$ cat src/rtl/ir_queue_if.sv
// Handshake bundle between instruction memory, the instruction queue and decode.
// slave modport: the queue itself (accepts from IM, presents to decode).
// master modport: the surrounding fetch/decode logic (or a testbench) driving the queue.
interface ir_queue_if #(
   parameter int DATA_W = 32,
   parameter int PC_W   = 32
);
   // IM -> queue
   logic              in_valid;
   logic              in_ready;
   logic [DATA_W-1:0] in_instr;
   logic [PC_W-1:0]   in_pc;

   // queue -> decode
   logic              out_valid;
   logic              out_ready;
   logic [DATA_W-1:0] out_instr;
   logic [PC_W-1:0]   out_pc;

   modport slave (
      input  in_valid, in_instr, in_pc, out_ready,
      output in_ready, out_valid, out_instr, out_pc
   );

   modport master (
      output in_valid, in_instr, in_pc, out_ready,
      input  in_ready, out_valid, out_instr, out_pc
   );
endinterface

$ cat src/rtl/ir_queue.sv
// Instruction queue: DEPTH-entry FWFT buffer of {instr, pc} between IM and decode, with flush.
// Latency: entry pushed at edge N is on the outputs after edge N; zero with IR_QUEUE_BYPASS_EN on an empty queue.
// Backpressure: in_ready = not full (independent of out_ready); out_* held stable until out_ready, flush or reset.
module ir_queue #(
   parameter int DATA_W = 32,
   parameter int PC_W   = 32,
   parameter int DEPTH  = 4,
   parameter int CNT_W  = $clog2(DEPTH) + 1
) (
   input  logic             clk,
   input  logic             rst,
   input  logic             flush,
   ir_queue_if.slave        bus,
   output logic [CNT_W-1:0] count
);

   localparam int               PTR_W    = $clog2(DEPTH);
   localparam logic [CNT_W-1:0] FULL_CNT = CNT_W'(DEPTH);
   localparam logic [PTR_W-1:0] PTR_ONE  = PTR_W'(1);
   localparam logic [CNT_W-1:0] CNT_ONE  = CNT_W'(1);

   // Storage; contents are don't-care out of reset, validity is tracked by r_count.
   logic [DATA_W-1:0] r_mem_instr [DEPTH];
   logic [PC_W-1:0]   r_mem_pc    [DEPTH];

   // Pointers wrap naturally at DEPTH (power of two); full/empty come from r_count only.
   logic [PTR_W-1:0]  r_wr_ptr;
   logic [PTR_W-1:0]  r_rd_ptr;
   logic [CNT_W-1:0]  r_count;

   logic              w_in_ready;
   logic              w_stored;
   logic              w_out_valid;
   logic              w_push;
   logic              w_wr_en;
   logic              w_rd_adv;
   logic [DATA_W-1:0] w_out_instr;
   logic [PC_W-1:0]   w_out_pc;

   // Full blocks pushes even when decode pops in the same cycle, so in_ready never
   // sees out_ready combinationally.
   assign w_in_ready = (r_count != FULL_CNT);
   assign w_stored   = (r_count != '0);
   assign w_push     = bus.in_valid & w_in_ready;

`ifdef IR_QUEUE_BYPASS_EN
   logic w_byp;
   logic w_byp_take;

   // Empty queue with a live fetch: present the incoming word directly to decode.
   assign w_byp       = ~w_stored & bus.in_valid & ~flush;
   // Decode takes the forwarded word this cycle, so it never lands in storage.
   assign w_byp_take  = w_byp & bus.out_ready;
   assign w_out_valid = w_stored | w_byp;
   assign w_wr_en     = w_push & ~w_byp_take & ~flush;
`else
   assign w_out_valid = w_stored;
   assign w_wr_en     = w_push & ~flush;
`endif

   // Only stored entries advance the read pointer; a forwarded word never occupied a slot.
   assign w_rd_adv = w_stored & bus.out_ready & ~flush;

   // Head selection: stored head, forwarded input, or zero when nothing is valid.
   always_comb begin
      w_out_instr = '0;
      w_out_pc    = '0;
      if (w_stored) begin
         w_out_instr = r_mem_instr[r_rd_ptr];
         w_out_pc    = r_mem_pc[r_rd_ptr];
      end
`ifdef IR_QUEUE_BYPASS_EN
      else if (w_byp) begin
         w_out_instr = bus.in_instr;
         w_out_pc    = bus.in_pc;
      end
`endif
   end

   // Storage write at the tail; no reset needed since r_count qualifies every read.
   always_ff @(posedge clk) begin
      if (w_wr_en) begin
         r_mem_instr[r_wr_ptr] <= bus.in_instr;
         r_mem_pc[r_wr_ptr]    <= bus.in_pc;
      end
   end

   // Pointer and occupancy bookkeeping; flush wins over any push/pop in the same cycle.
   always_ff @(posedge clk or negedge rst) begin
      if (!rst) begin
         r_wr_ptr <= '0;
         r_rd_ptr <= '0;
         r_count  <= '0;
      end else if (flush) begin
         r_wr_ptr <= '0;
         r_rd_ptr <= '0;
         r_count  <= '0;
      end else begin
         if (w_wr_en) begin
            r_wr_ptr <= r_wr_ptr + PTR_ONE;
         end
         if (w_rd_adv) begin
            r_rd_ptr <= r_rd_ptr + PTR_ONE;
         end
         case ({w_wr_en, w_rd_adv})
            2'b10:   r_count <= r_count + CNT_ONE;
            2'b01:   r_count <= r_count - CNT_ONE;
            default: r_count <= r_count;
         endcase
      end
   end

   assign bus.in_ready  = w_in_ready;
   assign bus.out_valid = w_out_valid;
   assign bus.out_instr = w_out_instr;
   assign bus.out_pc    = w_out_pc;
   assign count         = r_count;

endmodule

$ cat src/flat_wrapper.sv
// flat-port wrapper written by rule: the top's interface ports become plain ports
module ir_queue_flat 
#(
   parameter int DATA_W = 32,
   parameter int PC_W   = 32,
   parameter int DEPTH  = 4,
   parameter int CNT_W  = $clog2(DEPTH) + 1
)
  (clk, rst, flush, count, bus_in_valid, bus_in_instr, bus_in_pc, bus_out_ready, bus_in_ready, bus_out_valid, bus_out_instr, bus_out_pc);
  ir_queue_if #(.DATA_W(DATA_W), .PC_W(PC_W)) bus_i ();
  input  logic clk;
  input  logic rst;
  input  logic flush;
  output logic [CNT_W-1:0] count;
  input wire logic [$bits(bus_i.in_valid)-1:0] bus_in_valid;
  input wire logic [$bits(bus_i.in_instr)-1:0] bus_in_instr;
  input wire logic [$bits(bus_i.in_pc)-1:0] bus_in_pc;
  input wire logic [$bits(bus_i.out_ready)-1:0] bus_out_ready;
  output wire logic [$bits(bus_i.in_ready)-1:0] bus_in_ready;
  output wire logic [$bits(bus_i.out_valid)-1:0] bus_out_valid;
  output wire logic [$bits(bus_i.out_instr)-1:0] bus_out_instr;
  output wire logic [$bits(bus_i.out_pc)-1:0] bus_out_pc;
  assign bus_i.in_valid = bus_in_valid;
  assign bus_i.in_instr = bus_in_instr;
  assign bus_i.in_pc = bus_in_pc;
  assign bus_i.out_ready = bus_out_ready;
  assign bus_in_ready = bus_i.in_ready;
  assign bus_out_valid = bus_i.out_valid;
  assign bus_out_instr = bus_i.out_instr;
  assign bus_out_pc = bus_i.out_pc;
  ir_queue #(.DATA_W(DATA_W), .PC_W(PC_W), .DEPTH(DEPTH), .CNT_W(CNT_W)) u_core (.clk(clk), .rst(rst), .flush(flush), .bus(bus_i), .count(count));
endmodule
$ cat config.mk
export PLATFORM = asap7
export DESIGN_NAME = ir_queue_flat
export DESIGN_NICKNAME = d
export VERILOG_FILES = /design/src/rtl/ir_queue_if.sv /design/src/rtl/ir_queue.sv /design/src/flat_wrapper.sv
export SDC_FILE = /design/constraint.sdc
export NUM_CORES = 1
export LEC_CHECK = 0
export ABC_AREA = 1
export ABC_CLOCK_PERIOD_IN_PS = 255
export BUFFER_PORTS_ARGS = -buffer_cell BUFx3_ASAP7_75t_R
export CAP_MARGIN = 15
export CORE_MARGIN = 1
export CORE_UTILIZATION = 59
export CORNER = BC
export DETAILED_ROUTE_END_ITERATION = 10
export MAX_ROUTING_LAYER = M5
export PLACE_DENSITY = 0.81
export SLEW_MARGIN = 20
export SYNTH_ARGS = -nofsm -noshare
export SYNTH_HDL_FRONTEND = slang
export SYNTH_SLANG_ARGS = --single-unit
$ cat constraint.sdc
# times in ps, capacitances in fF
create_clock -name clk -period 255 [get_ports clk]
set_input_delay 0 -clock clk [delete_from_list [all_inputs] [get_ports clk]]
set_output_delay 0 -clock clk [all_outputs]
set_load 5 [all_outputs]
* Word-level counts from Yosys, hierarchy flattened
Memory sizes are Yosys's and may differ from the RTL's.
Index checks and enable logic that the tools add are counted.
** Storage, ports and cells
- Word-level logic and storage cells :: 31
- RAM bits :: 256
- Register bits :: 7
- Input bits :: 69
- Output and inout bits :: 69
- Memories :: 2
** Operators by class
- Reduce and logical (&&, ||, !) cells :: 4
- Eq/ne operators :: 3
- Add/sub/neg operators :: 4
- Muxes and demuxes :: 10
- Bitwise operators :: 5
** Memory list
- u_core.r_mem_instr :: depth 4, width 32, read ports 1, clocked after memory_dff 0, wr ports 1, line ir_queue.sv:23 : logic [DATA_W-1:0] r_mem_instr [DEPTH];
- u_core.r_mem_pc :: depth 4, width 32, read ports 1, clocked after memory_dff 0, wr ports 1, line ir_queue.sv:24 : logic [PC_W-1:0] r_mem_pc [DEPTH];
** Operators with widths (number)
- $mux 32 :: 2
- $mux 2 :: 4
- $pmux 3 s2 :: 1
- $reduce_bool 3->1 :: 2
- $add 2x1->2 const B :: 2
- $and 1x1->1 :: 4
- $reduce_bool 2->1 :: 2
- $add 3x1->3 const B :: 1
- $mux 3 :: 1
- $ne 3x3->1 const B :: 1
- $sub 3x1->3 const B :: 1
- $eq 2x1->1 const B :: 1
- $eq 2x2->1 const B :: 1
- $mux 1 :: 2
- $not 1->1 :: 1

* Depth between registers and ports, before layout
Gate-level depths: netlist of run 1.
- Depth after elaboration :: 6
- Mapped depth :: 9
- Depth with buffers taken out :: 8

* Worst setup path before layout of run 1
OpenSTA, ideal clock, no wires.
- Path type :: reg2reg
- From :: reg u_core.r_count[1], in the netlist u_core.count[1]
- To :: mem u_core.r_mem_instr[1][0]
- Slack :: 60.4 ps
- Setup time :: 15.0 ps
- Path buffers :: 3
- Data arrival time :: 179.6 ps
- Clock period less this slack :: 194.6 ps
- Required time :: 240.0 ps
- Stages on the path, launching flop included :: 9
- Cell sequence :: DFFASRHQNx1 -> NAND2x2 -> OA21x2 -> BUFx6f -> NAND2x1 -> BUFx6f -> BUFx6f -> NAND2x1 -> OA21x2
** Between the ends
- Cells in the longest elaborated chain, start to end :: 5
** Ends and longest elaborated chain
- start, declared :: line ir_queue.sv:29 : logic [CNT_W-1:0] r_count;
- start signal, assigned :: line ir_queue.sv:106 : 2'b10: r_count <= r_count + CNT_ONE;
- start signal, assigned :: line ir_queue.sv:107 : 2'b01: r_count <= r_count - CNT_ONE;
- start signal, assigned :: line ir_queue.sv:108 : default: r_count <= r_count;
- $ne 3x3->1 :: line ir_queue.sv:42 : assign w_in_ready = (r_count != FULL_CNT);
- $and 1x1->1 :: line ir_queue.sv:44 : assign w_push = bus.in_valid & w_in_ready;
- $and 1x1->1 :: line ir_queue.sv:58 : assign w_wr_en = w_push & ~flush;
- $mux 1 :: line ir_queue.sv:82 : if (w_wr_en) begin
- $mux 1 (implied by the code) :: line ir_queue.sv:83 : r_mem_instr[r_wr_ptr] <= bus.in_instr;
- end, declared :: line ir_queue.sv:23
No other way between the ends.

* Worst setup path after layout of run 1
- From :: reg u_core.r_count[0], in the netlist u_core.count[0]
- To :: mem u_core.r_mem_instr[0][5]
The elaborated chain is that of the path after synthesis.

==> results of run 1 <==
-- metrics by stage --
step	util [%]	setup TNS [ps]	total power [mW]	cell area, sq um
final	79.27	-15.81	6.778	225.7
after global routing	79.27	-70.36	6.946	225.7
after CTS	74.99	-0.9434	6.574	213.5
after detailed placement	64.10	0	5.149	182.5
after global placement	64.10	0	5.133	182.5
after floorplan	-	0	4.582	171.5
-- cells by family after synthesis --
family                 count (synthesis)  synth area share, %
AOI/OAI and AO/OA                    586                33.30
and+or+nand+nor                      292                15.11
DFF                                  263                45.14
buffers and inverters                121                6.420
other                                  1              0.02554
-- power breakdown --
group / internal (mW) / leakage [nW] / switching, mW / total (mW)
Combinational: 1.53 / 107 / 1.46 / 2.99
Clock: 0.716 / 6.21 / 0.553 / 1.27
Sequential: 2.23 / 35.8 / 0.289 / 2.52
Total: 4.47 / 149 / 2.30 / 6.78
-- how the worst min path moves through the flow --
stage,from,end,slack [ps],cells past startpoint
finish,bus_in_instr[17],u_core.r_mem_instr[1][17],3,7
global route,bus_in_pc[8],u_core.r_mem_pc[2][8],0.3,7
CTS,bus_in_instr[0],u_core.r_mem_instr[3][0],-60,2
detailed placement,rst,u_core.count[2],1,1
global placement,rst,u_core.count[1],1,1
floorplan,rst,u_core.count[0],-17,0
-- layout make-up --
class,count,share of cell area [%]
tie,7,0.1356
tap,124,1.602
multi-input combinational,878,36.83
sequential,263,34.25
clock buffer,53,3.333
timing repair inverter,2,0.07751
inverter,14,0.3553
timing repair buffer,625,23.42
-- repair_timing --
action                                  CTS  global route
endpoints found under the hold margin   270            95
endpoints found under the setup margin   64            84
cloned                                    3             9
resized for setup                        15            35
setup buffers                             7             9
hold buffers                            304           130
pin swaps                                 1             4
-- cell usage after synthesis --
cell type and n:
NAND2x1 265, AO21x1 260, OA21x2 257, DFFHQNx1 256, AOI21x1 66, BUFx2 48, BUFx3 28, BUFx6f 28
NOR2x1 15, INVx1 14, DFFASRHQNx1 7, AND2x2 3, AND3x1 3, BUFx4f 3, NAND2x2 3, OAI21x1 3
NAND3x1 2, OR4x1 1, TIEHIx1 1
-- worst max-delay path: stages (launching register included) --
cell and delay (ps):
DFFASRHQNx1 53, NAND2x2 20, OA21x2 34, NAND2x2 16
BUFx24 25, NAND2x1 26, OA21x2 19, BUFx2 14
-- per-layer routing --
metal | global-route usage [%] | up-vias | wire length, um
M7 | - | - | 0
M6 | - | 0 | 0
M5 | 2.616 | 0 | 124
M4 | 2.524 | 143 | 458
M3 | 25.36 | 960 | 2103
M2 | 28.64 | 7478 | 1426
M1 | - | 5388 | -
-- registers in the layout, summed over array words and instances (netlist names) --
| name | flops |
|---|---|
| u_core.count | 3 |
| u_core.r_mem_instr | 128 |
| u_core.r_mem_pc | 128 |
| u_core.r_rd_ptr | 2 |
| u_core.r_wr_ptr | 2 |
==> impl_metrics.yaml, run 1 <==
outcome:
  violations: "setup timing"
  status: "finished, violations left"
final_layout:
  diodes: 0
  drive_above_1_share_pct: 51.52
  register_area_sq_um: 77.30
  multi_input_area_sq_um: 83.14
  syn_to_final_growth_pct: 31.82
  layout_common_cells: "445 x BUFx2, 262 x NAND2x1, 260 x AO21x1"
  final_common_cell: "BUFx2"
  fillers: 1124
  nNetsFinal: 1890
  stdcell_count: 1966
detailed_routing:
  num_vias: 13970
  first_pass_iters: 6
  dr.first_iter.drc_count: 296
  wl_per_cell_um: 2.092
  ant_nets: 0
  viasPerCell: 7.105
  drt_wl_total_um: 4112
  route.detailed.drc: 0
logic_synthesis:
  synth_seq_area_share_pct: 45.14
  netlist_area_sq_um: 171.2
  yosysUniqueCellTypes: 19
  synthDominantAreaCellType: "DFFHQNx1"
  avgSynthCellArea_sq_um: 0.1356
  yosysTopAreaCellShare_pct: 43.59
  ys_seq_elements: 263
  netlist_instances: 1263
  ys_warn_count: 1
  synth_area_leaders: "DFFHQNx1 44%, OA21x2 15%, NAND2x1 14%"
worst_setup_path:
  crit_path_end_kind: "flip-flop"
  cp.required_ps: 320
  r2r_cells: 7
  path_class: "reg -> reg"
  crit_path_max_fanout: 66
  reg2reg_to: "u_core.r_mem_instr[0][5]"
  startpoint: "u_core.count[0]"
  crit_path_start_kind: "flip-flop"
  crit_end: "u_core.r_mem_instr[0][5]"
  worstReg2RegStart: "u_core.count[0]"
  arrival_ps: 327
  r2r_slack_ps: -7
timing:
  relSlewSlack_pct: 55.00
  setup_ws_ps: -7.401
  grt_setup_unrepaired: "true"
  clock.fmax_mhz: 3811
  finalCritPeriodShare_pct: 102.9
  setup_violations: 3
  fin_skew_ps: 6.125
  tightest_slew_ps: 144.0
  hold_viol: 0
  drv_slew: 0
  fin_crit_ps: 262.4
  holdWs_ps: 3.364
power:
  vdd_drop_max_uv: 11910
  leakagePower_nw: 148.9
  power_density_nw_per_um2: 30030
floorplanning:
  initial_core_util_pct: 60.14
  dieArea_sq_um: 362.4
  die_y_um: 19.04
  dieWidth_um: 19.04
  core_sq_um: 284.7
  num_rows: 62
  io_pins: 138
clock_network:
  clock-sinks: 263
  cts_buffers: 30
  max-clock-path-buffers: 3
  cts_tree: "built"
  cts_root_buf: "BUFx4"
  clk_pin_slew_worst_paths_ps: 13
  insertion_delay_ps: 75
  htree_num_levels: 1
hold_path:
  holdCritPathClass: "in -> reg"
grt:
  grt_pass1_wl_um: 5971
  grt_use_total_pct: 15.88
  grt_pass1_vias: 12380
  grt_remaining_overflow: 0
  grt_start_max_net_pins: 73
placed_design:
  dp.cells: 1452
  numPortBuffers: 137
  dpl_worst_slack_ps: 27.49
  dp_hpwl_um: 1914
  routabilityCongestion: 0.5614
flow_run:
  cap_violations: 0
Power figures use the tool's default switching activity.
==> inputs of run 2 (changes only) <==
Settings changed: GPL_ROUTABILITY_DRIVEN set to 0, RECOVER_POWER set to 25.
==> impl_metrics.yaml, run 2 (same netlist as run 1, synthesis figures left out) <==
outcome:
  status: "finished, violations left"
  violations: "setup timing"
timing:
  setup-tns-final_ps: -11.21
  clock.fmax_mhz: 3833
  setup_ws_ps: -5.891
  fin_skew_ps: 6.065
  fin_crit_ps: 260.9
  grt_setup_unrepaired: "true"
  relSlewSlack_pct: 52.12
  tightest_slew_ps: 153.2
  setup_violations: 3
  hold_viol: 0
  drv_slew: 0
  holdWs_ps: 3.361
  finalCritPeriodShare_pct: 102.3
worst_setup_path:
  arrival_ps: 326
  cp.required_ps: 320
  crit_path_end_kind: "flip-flop"
  path_class: "reg -> reg"
  crit_path_start_kind: "flip-flop"
  crit_path_max_fanout: 66
detailed_routing:
  first_pass_iters: 4
  wl_m2_um: 1422
  ant_nets: 0
  viasPerCell: 7.084
  dr.first_iter.drc_count: 302
  drt_wl_total_um: 4102
  num_vias: 13930
  wl_per_cell_um: 2.086
  route.detailed.drc: 0
  wl_m3_um: 2083
  wl_m4_um: 468
final_layout:
  drive_above_1_share_pct: 51.41
  nNetsFinal: 1890
  syn_to_final_growth_pct: 31.63
  diodes: 0
  layout_common_cells: "451 x BUFx2, 264 x NAND2x1, 260 x AO21x1"
  final_common_cell: "BUFx2"
  stdcell_count: 1966
  final_util_pct: 79.16
  final_cell_area_sq_um: 225.4
  fillers: 1128
clock_network:
  cts_root_buf: "BUFx4"
  cts_tree: "built"
  max-clock-path-buffers: 3
  insertion_delay_ps: 75
  htree_num_levels: 1
  clk_pin_slew_worst_paths_ps: 13
  clock-sinks: 263
  cts_buffers: 30
power:
  leakagePower_nw: 148.3
  vdd_drop_max_uv: 11910
  pwr-share-comb_pct: 44.1
  switchingPower_mw: 2.300
  p_clk_share_pct: 18.8
  power_density_nw_per_um2: 30050
  p_int_mw: 4.473
  switching_share_pct: 33.96
  power_frac_seq_pct: 37.2
placed_design:
  dp.cells: 1452
  dp_hpwl_um: 1914
  numPortBuffers: 137
  dpl-instance-area_sq_um: 182.5
grt:
  grt_pass1_wl_um: 5971
  grt_remaining_overflow: 0
  grt_start_max_net_pins: 73
  grt_use_total_pct: 15.88
  grt_pass1_vias: 12380
floorplanning:
  initial_core_util_pct: 60.14
  dieWidth_um: 19.04
  num_rows: 62
  dieArea_sq_um: 362.4
  io_pins: 138
  core_sq_um: 284.7
  die_y_um: 19.04
flow_run:
  cap_violations: 0
hold_path:
  holdCritPathClass: "in -> reg"
run 2: worst paths after layout:
kind | startpoint | cells after the start | end | slack, ps
max | u_core.count[0] | 7 | u_core.r_mem_instr[0][5] | -6
min reg2reg | u_core.r_mem_pc[0][23] | 2 | u_core.r_mem_pc[0][23] | 45
max reg2reg | u_core.count[0] | 7 | u_core.r_mem_instr[0][5] | -6
max in group asynchronous | rst | 9 | u_core.r_wr_ptr[0] | 222
min | bus_in_instr[17] | 7 | u_core.r_mem_instr[1][17] | 3
min in group asynchronous | rst | 9 | u_core.r_rd_ptr[0] | 16
run 2: per-layer routing:
metal | global-route usage [%] | vias up | part of all wire, %
M2 | 28.64 | 7429 | 35
M4 | 2.524 | 144 | 11
M5 | 2.616 | 0 | 3.1
M6 | - | 0 | 0
M1 | - | 5388 | -
M3 | 25.36 | 966 | 51
M7 | - | - | 0
run 2: layout make-up:
class	instances	area (sq um)	area share, %
Inverter	14	0.8019	0.3558
Sequential cell	263	77.30	34.29
Tap cell	124	3.616	1.604
Multi-Input combinational cell	878	83.02	36.83
Timing Repair Buffer	625	52.66	23.36
Clock buffer	53	7.523	3.338
Tie cell	7	0.3062	0.1358
Timing Repair inverter	2	0.1750	0.07762
run 2: what timing repair did:
| item | 4_1_cts | 5_1_grt |
|---|---|---|
| pin swaps | 1 | 4 |
| hold buffers | 304 | 130 |
| setup buffers | 7 | 9 |
| cloned | 3 | 9 |
| gates resized for setup | 15 | 35 |
| setup endpoints to repair | 64 | 84 |
| hold endpoints to repair | 270 | 95 |
run 2: per-stage QoR:
| stage | power, mW | setup WS [ps] |
|---|---|---|
| 2_1_floorplan | 4.582 | 60.41 |
| 3_3_place_gp | 5.133 | 30.26 |
| 3_5_place_dp | 5.149 | 27.49 |
| 4_1_cts | 6.574 | -0.6806 |
| 5_1_grt | 6.943 | -5.341 |
| 6_report | 6.773 | -5.891 |
run 2: power by group through the flow:
stage	registers (mW)	logic (mW)	clock network (mW)
after global routing	2.54	3.09	1.32
final	2.52	2.98	1.27
after detailed placement	2.56	2.59	0
after global placement	2.56	2.58	0
after floorplan	2.53	2.05	0
after CTS	2.51	2.80	1.27
run 2: worst max-delay path, stage by stage (launching register included):
cell and delay, ps:
DFFASRHQNx1 53, NAND2x2 20, OA21x2 31, NAND2x2 15, BUFx24 24, NAND2x1 26, OA21x2 19, BUFx2 14
==> inputs of run 3 (changes only) <==
Settings changed: ABC_AREA 1 to not set, CORE_UTILIZATION 59 to 35, PLACE_DENSITY 0.81 to not set.
==> impl_metrics.yaml, run 3 <==
grt:
  grt_start_max_net_pins: 65
  grt_use_m2_pct: 20.67
  m4_usage_pct: 1.725
  gr-usage-m3_pct: 18.68
  grt_remaining_overflow: 0
  grt_use_total_pct: 11.41
  top_usage_layer: "M2"
  grt_pass1_vias: 13710
  grt_pass1_wl_um: 7105
flow_run:
  cap_violations: 0
worst_setup_path:
  crit_path_max_fanout: 48
  cp_top_family: "buffers and inverters"
  slowest_delay_ps: 47
  path_class: "reg -> out"
  critical-path-slowest-cell: "DFFASRHQNx1"
  r2r_cells: 7
  path_buf_inv: 3
  arrival_ps: 272
  reg2reg_to: "u_core.r_mem_pc[1][28]"
  path_cells: "BUFx6f > BUFx10 > NAND2x1 > OA211x2 > OA21x2 > BUFx3"
  crit_path_start_kind: "flip-flop"
  startpoint: "u_core.r_rd_ptr[0]"
  r2r_slack_ps: -9
  cp.required_ps: 255
  crit_path_end_kind: "output pin"
  worstReg2RegStart: "u_core.count[1]"
timing:
  setup_ws_ps: -17.37
  setup_violations: 28
  tightest_slew_ps: 188.2
  grt_setup_unrepaired: "true"
  fin_skew_ps: 5.030
  clock.fmax_mhz: 3671
  relSlewSlack_pct: 41.18
  hold_viol: 0
  finalCritPeriodShare_pct: 106.8
  setup-tns-final_ps: -203.1
  holdWs_ps: 3.201
  drv_slew: 0
  fin_crit_ps: 272.4
logic_synthesis:
  netlist_area_sq_um: 185.9
  yosysMostFrequentCell: "INVx1"
  async_flop_share_pct: 2.662
  yosysTopAreaCellShare_pct: 40.16
  synth_seq_area_share_pct: 41.58
  synth_ff_type: "DFFHQNx1"
  synth_commonest_cells: "262 x INVx1, 256 x DFFHQNx1, 194 x OA21x2, 136 x OR3x1, 133 x AND3x1"
  yosysUniqueCellTypes: 33
  netlist_instances: 1536
  synth_area_leaders: "DFFHQNx1 40%, OA21x2 11%, OA211x2 8.1%"
  avgSynthCellArea_sq_um: 0.1210
  ys_warn_count: 1
  synthDominantAreaCellType: "DFFHQNx1"
  ys_seq_elements: 263
clock_network:
  clk_pin_slew_worst_paths_ps: 13
  cts_tree: "built"
  cts_buffers: 16
  insertion_delay_ps: 65
  htree_num_levels: 1
  max-clock-path-buffers: 3
  cts_root_buf: "BUFx8"
  clock-sinks: 263
detailed_routing:
  ant_nets: 0
  route.detailed.drc: 0
  wl_per_cell_um: 2.152
  dr.first_iter.drc_count: 239
  num_vias: 15330
  drt_wl_total_um: 4733
  viasPerCell: 6.971
  first_pass_iters: 4
final_layout:
  fillers: 2710
  syn_to_final_growth_pct: 26.78
  nNetsFinal: 2088
  drive_above_1_share_pct: 53.33
  diodes: 0
  final_common_cell: "BUFx2"
  layout_common_cells: "416 x BUFx2, 265 x INVx1, 256 x DFFHQNx1"
hold_path:
  hold_depth: 6
  holdCritPathClass: "in -> reg"
  hold_path_end: "u_core.r_mem_pc[1][29]"
  holdCritStartpoint: "bus_in_pc[29]"
power:
  pwr-share-comb_pct: 32.9
  power_frac_seq_pct: 46.7
  power_density_nw_per_um2: 24880
  leakagePower_nw: 152.2
  vdd_drop_max_uv: 6839
  p_clk_share_pct: 20.4
  power_mw: 5.863
  p_int_mw: 4.206
  switchingPower_mw: 1.658
  switching_share_pct: 28.27
floorplanning:
  dieWidth_um: 25.05
  num_rows: 85
  core_sq_um: 527.9
  initial_core_util_pct: 35.21
  io_pins: 138
  die_y_um: 25.05
  dieArea_sq_um: 627.3
placed_design:
  numPortBuffers: 137
  dpl_worst_slack_ps: 46.67
  dp_hpwl_um: 2663
outcome:
  status: "finished, violations left"
  violations: "setup timing"
[run 3: worst max-delay path by stage]
stage | endpoint | depth (start not counted)
after floorplan | u_core.r_mem_instr[0][23] | 7
after global placement | u_core.r_mem_pc[3][19] | 5
after detailed placement | u_core.r_mem_pc[3][17] | 5
after CTS | bus_out_instr[2] | 5
after global routing | bus_out_pc[25] | 6
final | bus_out_pc[14] | 6
[run 3: cell families after synthesis]
group           after synthesis  synth area share, %
simple gates                409                19.45
compound gates              459                26.17
other cells                   1              0.02353
buf+inv                     401                12.51
xor+xnor                      3               0.2588
flops                       263                41.58
[run 3: worst reg2reg max path, stage by stage, from the launching register on]
cell and delay [ps]:
DFFASRHQNx1 44, INVx1 22, OA31x2 42, BUFx6f 27, AND3x1 82, BUFx2 14
AO21x2 11, BUFx2 13
[run 3: final cells by class]
class	count	area (sq um)	area share, %
multi-input cells	871	86.58	36.73
flip-flops and latches	263	77.30	32.80
repair buffers	594	48.61	20.62
inverters	266	11.65	4.943
clock buffers	27	5.963	2.530
well taps	170	4.957	2.103
clock inverters	1	0.3208	0.1361
tie cells	7	0.3062	0.1299
[run 3: timing repair]
action | in CTS | in global routing
hold buffers | 358 | 45
setup endpoints to repair | 37 | 57
setup buffers | 0 | 8
gates resized for setup | 5 | 56
hold endpoints to repair | 270 | 42
pin swaps | 0 | 27
cloned | 0 | 5
[run 3: through the flow]
step / instances / area, sq um / util [%]
finish: 2199 / 235.7 / 44.64
global route: 2199 / 235.7 / 44.64
CTS: 2141 / 229.2 / 43.41
detailed placement: 1755 / 196.7 / 37.25
global placement: 1755 / 196.7 / 37.25
floorplan: 1542 / 186.2 / -
[run 3: power by group through the flow]
stage | Combinational [mW] | Sequential, mW | Clock (mW)
6_report | 1.93 | 2.74 | 1.20
4_1_cts | 1.85 | 2.72 | 1.21
3_5_place_dp | 1.65 | 2.77 | 0
5_1_grt | 2.02 | 2.76 | 1.26
3_3_place_gp | 1.63 | 2.77 | 0
2_1_floorplan | 1.44 | 2.75 | 0
[run 3: routing by layer]
layer / routed length (um) / part of all wire [%] / up-vias
M3: 2339 / 49 / 761
M5: 103 / 2.2 / 0
M6: 0 / 0 / 0
M4: 369 / 7.8 / 104
M2: 1920 / 41 / 8428
M1: - / - / 6037
M7: 0 / 0 / -
